File: config.mk
export PLATFORM = ihp-sg13g2
export DESIGN_NAME = mem_port_arbiter
export DESIGN_NICKNAME = d
export VERILOG_FILES = /design/src/rtl/mem_port_arbiter.sv
export SDC_FILE = /design/constraint.sdc
export NUM_CORES = 1
export LEC_CHECK = 0
export BUFFER_PORTS_ARGS = -buffer_cell sg13g2_buf_2
export CELL_PAD_IN_SITES_DETAIL_PLACEMENT = 1
export CELL_PAD_IN_SITES_GLOBAL_PLACEMENT = 1
export CORE_MARGIN = 25
export CORE_UTILIZATION = 40
export DETAILED_ROUTE_END_ITERATION = 8
export GPL_TIMING_DRIVEN = 0
export PLACE_DENSITY = 0.92
export SLEW_MARGIN = 40
export SYNTH_ARGS = -nofsm -noshare
export SYNTH_HDL_FRONTEND = slang
export SYNTH_SLANG_ARGS = --single-unit
File: constraint.sdc
create_clock -name clk -period 1.15 [get_ports clk]
set_input_delay 0.23 -clock clk [delete_from_list [all_inputs] [get_ports clk]]
set_output_delay 0.23 -clock clk [all_outputs]
set_load 0.02 [all_outputs]
File: src/rtl/mem_port_arbiter.sv
// Shares one single-port memory between the program loader, the memory stage and fetch,
// and holds the pipeline core in reset until the program image is loaded.
module mem_port_arbiter #(
  parameter int ADDR_W     = 20,
  parameter int DATA_W     = 16,
  parameter int STARVE_MAX = 4,
  parameter int RST_HOLD   = 2
) (
  input  logic              clk,
  input  logic              reset,
  input  logic              ld_en,
  input  logic [ADDR_W-1:0] ld_addr,
  input  logic [DATA_W-1:0] ld_data,
  input  logic              ld_done,
  input  logic              d_req,
  input  logic              d_we,
  input  logic [ADDR_W-1:0] d_addr,
  input  logic [DATA_W-1:0] d_wdata,
  output logic              d_stall,
  output logic              d_rvalid,
  output logic [DATA_W-1:0] d_rdata,
  input  logic              f_req,
  input  logic [ADDR_W-1:0] f_addr,
  output logic              f_stall,
  output logic              f_rvalid,
  output logic [DATA_W-1:0] f_rdata,
  output logic              cpu_rst,
  output logic              mem_en,
  output logic              mem_we,
  output logic [ADDR_W-1:0] mem_addr,
  output logic [DATA_W-1:0] mem_wdata,
  input  logic [DATA_W-1:0] mem_rdata
);

  typedef enum logic [1:0] {BOOT, HOLD, RUN} state_t;
  typedef enum logic [1:0] {OWN_NONE, OWN_D, OWN_F} owner_t;

  localparam int SC_W = $clog2(STARVE_MAX + 1);
  localparam int HC_W = $clog2(RST_HOLD + 1);
  localparam logic [SC_W-1:0] STARVE_FULL = SC_W'(STARVE_MAX);
  localparam logic [HC_W-1:0] HOLD_LAST   = HC_W'(RST_HOLD - 1);

  state_t            state, state_nxt;
  logic [HC_W-1:0]   hold_cnt, hold_nxt;
  logic [SC_W-1:0]   starve_cnt, starve_nxt;
  owner_t            tag0, tag1, bus_owner;
  logic              ld_gnt, d_gnt, f_gnt, starved;
  logic              bus_en, bus_we;
  logic [ADDR_W-1:0] bus_addr;
  logic [DATA_W-1:0] bus_wdata;
  logic [DATA_W-1:0] d_rdata_q, f_rdata_q;

  // NOTE: every signal driven here gets a default first, so no path leaves it unassigned (no latch).
  always_comb begin
    state_nxt = state;
    hold_nxt  = hold_cnt;
    case (state)
      BOOT: if (ld_done) begin
        state_nxt = HOLD;
        hold_nxt  = '0;
      end
      HOLD: if (hold_cnt == HOLD_LAST) state_nxt = RUN;
            else hold_nxt = hold_cnt + 1'b1;
      RUN:  ;
      default: state_nxt = BOOT;
    endcase
  end

  // Loader always wins; pipeline ports compete only once the core is running.
  always_comb begin
    ld_gnt  = 1'b0;
    d_gnt   = 1'b0;
    f_gnt   = 1'b0;
    starved = f_req && (starve_cnt == STARVE_FULL);
    if (ld_en)               ld_gnt = 1'b1;
    else if (state == RUN) begin
      if (starved)           f_gnt  = 1'b1;
      else if (d_req)        d_gnt  = 1'b1;
      else if (f_req)        f_gnt  = 1'b1;
    end
  end

  // Only denials caused by the data port count toward starvation.
  always_comb begin
    starve_nxt = starve_cnt;
    if (!f_req || f_gnt)                      starve_nxt = '0;
    else if (d_gnt && starve_cnt != STARVE_FULL) starve_nxt = starve_cnt + 1'b1;
  end

  always_comb begin
    bus_en    = ld_gnt | d_gnt | f_gnt;
    bus_we    = 1'b0;
    bus_addr  = mem_addr;
    bus_wdata = mem_wdata;
    bus_owner = OWN_NONE;
    if (ld_gnt) begin
      bus_we    = 1'b1;
      bus_addr  = ld_addr;
      bus_wdata = ld_data;
    end else if (d_gnt) begin
      bus_we    = d_we;
      bus_addr  = d_addr;
      bus_wdata = d_wdata;
      bus_owner = d_we ? OWN_NONE : OWN_D;
    end else if (f_gnt) begin
      bus_addr  = f_addr;
      bus_owner = OWN_F;
    end
  end

  // NOTE: sequential state uses non-blocking assignments so all registers update from pre-edge values.
  always_ff @(posedge clk) begin
    if (reset) begin
      state      <= BOOT;
      hold_cnt   <= '0;
      starve_cnt <= '0;
      tag0       <= OWN_NONE;
      tag1       <= OWN_NONE;
      mem_en     <= 1'b0;
      mem_we     <= 1'b0;
      mem_addr   <= '0;
      mem_wdata  <= '0;
      d_rdata_q  <= '0;
      f_rdata_q  <= '0;
    end else begin
      state      <= state_nxt;
      hold_cnt   <= hold_nxt;
      starve_cnt <= starve_nxt;
      tag0       <= bus_owner;
      tag1       <= tag0;
      mem_en     <= bus_en;
      mem_we     <= bus_we;
      mem_addr   <= bus_addr;
      mem_wdata  <= bus_wdata;
      if (d_rvalid) d_rdata_q <= mem_rdata;
      if (f_rvalid) f_rdata_q <= mem_rdata;
    end
  end

  // Read data is presented in the response cycle and held afterwards.
  assign d_rvalid = (tag1 == OWN_D);
  assign f_rvalid = (tag1 == OWN_F);
  assign d_rdata  = d_rvalid ? mem_rdata : d_rdata_q;
  assign f_rdata  = f_rvalid ? mem_rdata : f_rdata_q;
  assign d_stall  = d_req & ~d_gnt;
  assign f_stall  = f_req & ~f_gnt;
  assign cpu_rst  = (state != RUN);

endmodule
### Word level (Yosys, flattened, before mapping)

Cells that the tools add are included.

* register bits after elaboration: 81
* bits of input ports: 115

* $add $sub $neg: 2
* eq/ne operators: 11
* multiplexer cells: 28
* bitwise logic cells: 7
* reductions and logical operators: 12

Operators with widths (count)
* $mux W16: 4
* $mux W20: 3
* $mux W1: 13
* $mux W2: 6
* $ne A2 B2 Y1 const B: 4
* $eq A2 B1 Y1 const B: 3
* $pmux W2 S3: 1
* $reduce_and A3 Y1: 2
* $eq A2 B2 Y1 const B: 2
* $pmux W2 S2: 1
* $reduce_bool A2 Y1: 2
* $reduce_or A2 Y1: 2
* $add A3 B1 Y3 const B: 1
* $eq A3 B3 Y1 const B: 1
* $ne A3 B3 Y1 const B: 1
* $not A1 Y1: 3
* $reduce_bool A3 Y1: 1
* $add A2 B1 Y2 const B: 1
* $and A1 B1 Y1: 2
* $logic_and A1 B1 Y1: 2
* $logic_not A2 Y1: 1
* $or A1 B1 Y1: 2
* $logic_not A1 Y1: 1
* $logic_or A1 B1 Y1: 1

### Depth between registers and ports, before layout

* word-level depth: 8
* mapped depth: 8

### Worst setup path after synthesis

No wires, ideal clock.

* path type: register to output
* from: register starve_cnt[2]
* to: output port d_stall
* data arrival time: 846 ps
* required time: 920 ps
* slack: 74 ps
* stages on the path, launching flop included: 7
* cell sequence: dfrbpq_1 > nor2b_1 > nand3_1 > buf_2 > buf_8 > buf_4 > a21oi_1

* longest elaborated chain between the ends: 7

RTL lines
* from (decl): line 45 `logic [SC_W-1:0] starve_cnt, starve_nxt;`
* from (signal assigned): line 128 `starve_cnt <= starve_nxt;`
* $eq A3 B3 Y1: line 74 `starved = f_req && (starve_cnt == STARVE_FULL);`
* $logic_and A1 B1 Y1: line 74
* $mux W1: line 77 `if (starved) f_gnt = 1'b1;`
* $mux W1: line 76 `else if (state == RUN) begin`
* $mux W1: line 75 `if (ld_en) ld_gnt = 1'b1;`
* $not A1 Y1: line 145 `assign d_stall = d_req & ~d_gnt;`
* $and A1 B1 Y1: line 145
* to (decl): line 19 `output logic d_stall,`

No other way between the ends.

### Worst setup path in the final report

* from: register starve_cnt[0]
* to: output port d_stall

The elaborated chain is that of the path after synthesis.

==> results.sh <==
export IMPL_first_pass_iters=4
export IMPL_cpMostUsedCell="buf_8"
export IMPL_syn_area_um2=8190
export IMPL_syn_avg_cell_area_um2=17.8
export IMPL_place_congestion=0.595
export IMPL_seq_area_frac_synth=0.484
export IMPL_grtUsageTotal=0.109
export IMPL_worstReg2RegStart="starve_cnt[0]$_SDFFE_PP0P_"
export IMPL_ys_warn_count=1
export IMPL_antenna_cells=0
export IMPL_crit_path_end_kind="output pin"
export IMPL_dr_first_iter_drc_count=432
export IMPL_crit_fanout=4
export IMPL_slew_violations=0
export IMPL_cts_max_path_buffers=2
export IMPL_cp_required_ns=0.92
export IMPL_ant_nets=0
export IMPL_hp_start="d_we"
export IMPL_area_growth_pct=71.1
export IMPL_core_um2=19900
export IMPL_skew_ns=0.00852
export IMPL_synth_top_area_frac=0.484
export IMPL_synthXorXnorAreaFrac=0
export IMPL_setup_ws_ns=-0.236
export IMPL_numPortBuffers=187
export IMPL_path_class="register to output pin"
export IMPL_num_tap_cells=0
export IMPL_setup_viol=73
export IMPL_cts_clk_slew_worst_paths_ns=0.03
export IMPL_cts_root_buf="buf_8"
export IMPL_ys_types=33
export IMPL_grt_pass1_wl_mm=43.9
export IMPL_violations="max-fanout violations, negative setup slack"
export IMPL_die_y_um=193
export IMPL_synthTopCellsByCount="81 x dfrbpq_1, 40 x nand4_1, 37 x nor2b_1"
export IMPL_grt_ovfl_total=0
export IMPL_die_area_um2=37300
export IMPL_worst_pin_slew_ns=0.308
export IMPL_setup_tns_final_ns=-7.09
export IMPL_grt_pass1_vias=5282
export IMPL_yosys_cell_count_top_type="dfrbpq_1"
export IMPL_hold_viol=0
export IMPL_r2r_end="mem_addr[19]$_SDFFE_PP0P_"
export IMPL_final_util=0.703
export IMPL_holdPathStages=2
export IMPL_max_stage_delay_ns=0.20
export IMPL_cts_hold_fix_buffers=0
export IMPL_grt_antenna_before_repair=0
export IMPL_r2r_slack_ns=-0.12
export IMPL_yosys_mux_area_fraction=0.0731
export IMPL_peakVddDrop_mv=26.3
export IMPL_cts_tree="done"
export IMPL_grt_max_degree=17
export IMPL_place_detailed_hpwl_mm=21.3
export IMPL_synth_comb_area_leader="simple AND/OR/NAND/NOR gates"
export IMPL_power_density_nw_per_um2=559
export IMPL_wl_per_cell_um=39.1
export IMPL_drt_total_wl_mm=34.7
export IMPL_cp_arrival_ns=1.16
export IMPL_nets=988
export IMPL_drc_errors=0
export IMPL_rows=37
export IMPL_drv_cap=0
export IMPL_cp_start_kind="register"
export IMPL_min_period_ns=1.39
export IMPL_io_pins=190
export IMPL_synth_compound_area_frac=0.0932
export IMPL_cts_inserted_buffers=17
export IMPL_clock_fmax_mhz=721
export IMPL_slowest_stage="dfrbpq_1"
export IMPL_ys_ff_latch=81
export IMPL_final_layout_size_suffix_gt1_frac=0.401
export IMPL_worstPathCellList="buf_8 -> inv_8 -> nand3_1 -> buf_2 -> buf_8 -> buf_16 -> a21oi_2 -> buf_8"
export IMPL_initial_utilization=0.411
export IMPL_cts_sinks=81
export IMPL_p_leak_nw=413
export IMPL_cts_htree_levels=4
export IMPL_synth_area_top_cells="dfrbpq_1 48%, mux2_1 7.3%, nand4_1 5.3%"
export IMPL_finalCritPeriodShare=1.21
export IMPL_worstSkewPairLatency_ns=0.30
export IMPL_synth_simple_area_share=0.270
export IMPL_yosysTopAreaCell="dfrbpq_1"
export IMPL_syn_inst=460
export IMPL_rsz0062_at_grt="true"
export IMPL_min_delay_path_class="primary input to register"
export IMPL_filler_cell_count=1237
export IMPL_r2r_worst_path_cells=9
export IMPL_drv_fanout=1
export IMPL_vias=5503
export IMPL_avgViaCountPerCell=6.21
export IMPL_hold_worst_slack_ns=0.0883
export IMPL_fp_dieW_um=193
export IMPL_hold_end="tag0[0]$_SDFF_PP0_"
export IMPL_ys_flop_type="dfrbpq_1"
export IMPL_status="finished with violations"
export IMPL_slew_headroom=0.877
==> per-stage QoR <==
step	area, µm²	total power (W)	std cells	setup slack, ns
global route	14000	0.00802	886	-0.298
detailed placement	10800	0.00455	768	-0.487
finish	14000	0.00784	886	-0.236
floorplan	8770	0.00424	540	0.0743
global placement	10500	0.00450	727	-0.0919
CTS	13100	0.00771	857	-0.304
==> placed cells by master, fill, tap and decap left out, types with 23 or more instances in the layout <==
| cell type | synthesis | layout |
|---|---|---|
| buf_16 | 0 | 32 |
| tiehi | 1 | 81 |
| buf_2 | 19 | 166 |
| dfrbpq_1 | 81 | 75 |
| nor2b_1 | 37 | 35 |
| nand4_1 | 40 | 40 |
| nor2_1 | 24 | 23 |
| buf_1 | 10 | 98 |
| buf_8 | 7 | 68 |
==> cell type report <==
class	count	area, µm²	share of cell area
clock inverters	15	81.6	0.00583
flip-flops and latches	81	3980	0.284
repair buffers	321	3980	0.284
tie cells	81	588	0.0419
multi-input cells	321	3780	0.270
plain buffers	42	771	0.0550
clock buffers	17	749	0.0535
inverters	8	81.6	0.00583
==> logic make-up (layout without fill, tap and decap cells) <==
group | count (synthesis) | in the layout
and+or+nand+nor | 216 | 216
AOI/OAI and AO/OA | 72 | 72
buffers and inverters | 57 | 403
other | 1 | 81
DFF | 81 | 81
muxes | 33 | 33
==> critical path: cells and delay by family (launching register included) <==
family | cells | cell delay (ns)
buf+inv | 6 | 0.48
simple gates | 1 | 0.08
compound gates | 1 | 0.09
flops | 1 | 0.20
==> power by group <==
part	switching (W)	internal, W
clock	0.00107	0.00212
combinational	0.000386	0.000308
sequential	0.0000352	0.00392
total	0.00149	0.00635
==> worst max path at each step <==
stage,slack (ns),depth (start not counted),endpoint,from
6_report,-0.24,8,d_stall,starve_cnt[0]$_SDFFE_PP0P_
3_3_place_gp,-0.09,7,d_stall,starve_cnt[2]$_SDFFE_PP0P_
2_1_floorplan,0.07,6,d_stall,starve_cnt[2]$_SDFFE_PP0P_
3_5_place_dp,-0.49,11,mem_addr[19]$_SDFFE_PP0P_,state[1]$_SDFFE_PP0P_
5_1_grt,-0.30,8,d_stall,starve_cnt[0]$_SDFFE_PP0P_
4_1_cts,-0.30,10,d_stall,starve_cnt[0]$_SDFFE_PP0P_
==> sequential cells by signal, indices dropped and copies added, names as in the netlist <==
register	flops
hold_cnt	2
mem_addr	20
state	2
f_rdata_q	16
mem_wdata	16
mem_en	1
tag0	2
d_rdata_q	16
mem_we	1
starve_cnt	3
tag1	2
==> layer usage <==
layer | wire length, µm | up-vias | GRT usage | part of all wire
Metal1 | - | 2471 | - | -
Metal2 | 19300 | 2753 | 0.301 | 0.56
Metal3 | 13300 | 277 | 0.152 | 0.38
Metal4 | 2110 | 2 | 0.00145 | 0.061
Metal5 | 7 | - | 0 | 0.00020
==> timing repair <==
item / 4_1_cts / 5_1_grt
resized for setup: 123 / 113
setup endpoints to repair: 91 / 77
pin swaps: 9 / 49
setup buffers: 60 / 43
No activity file was read; power rests on OpenSTA's default activity.
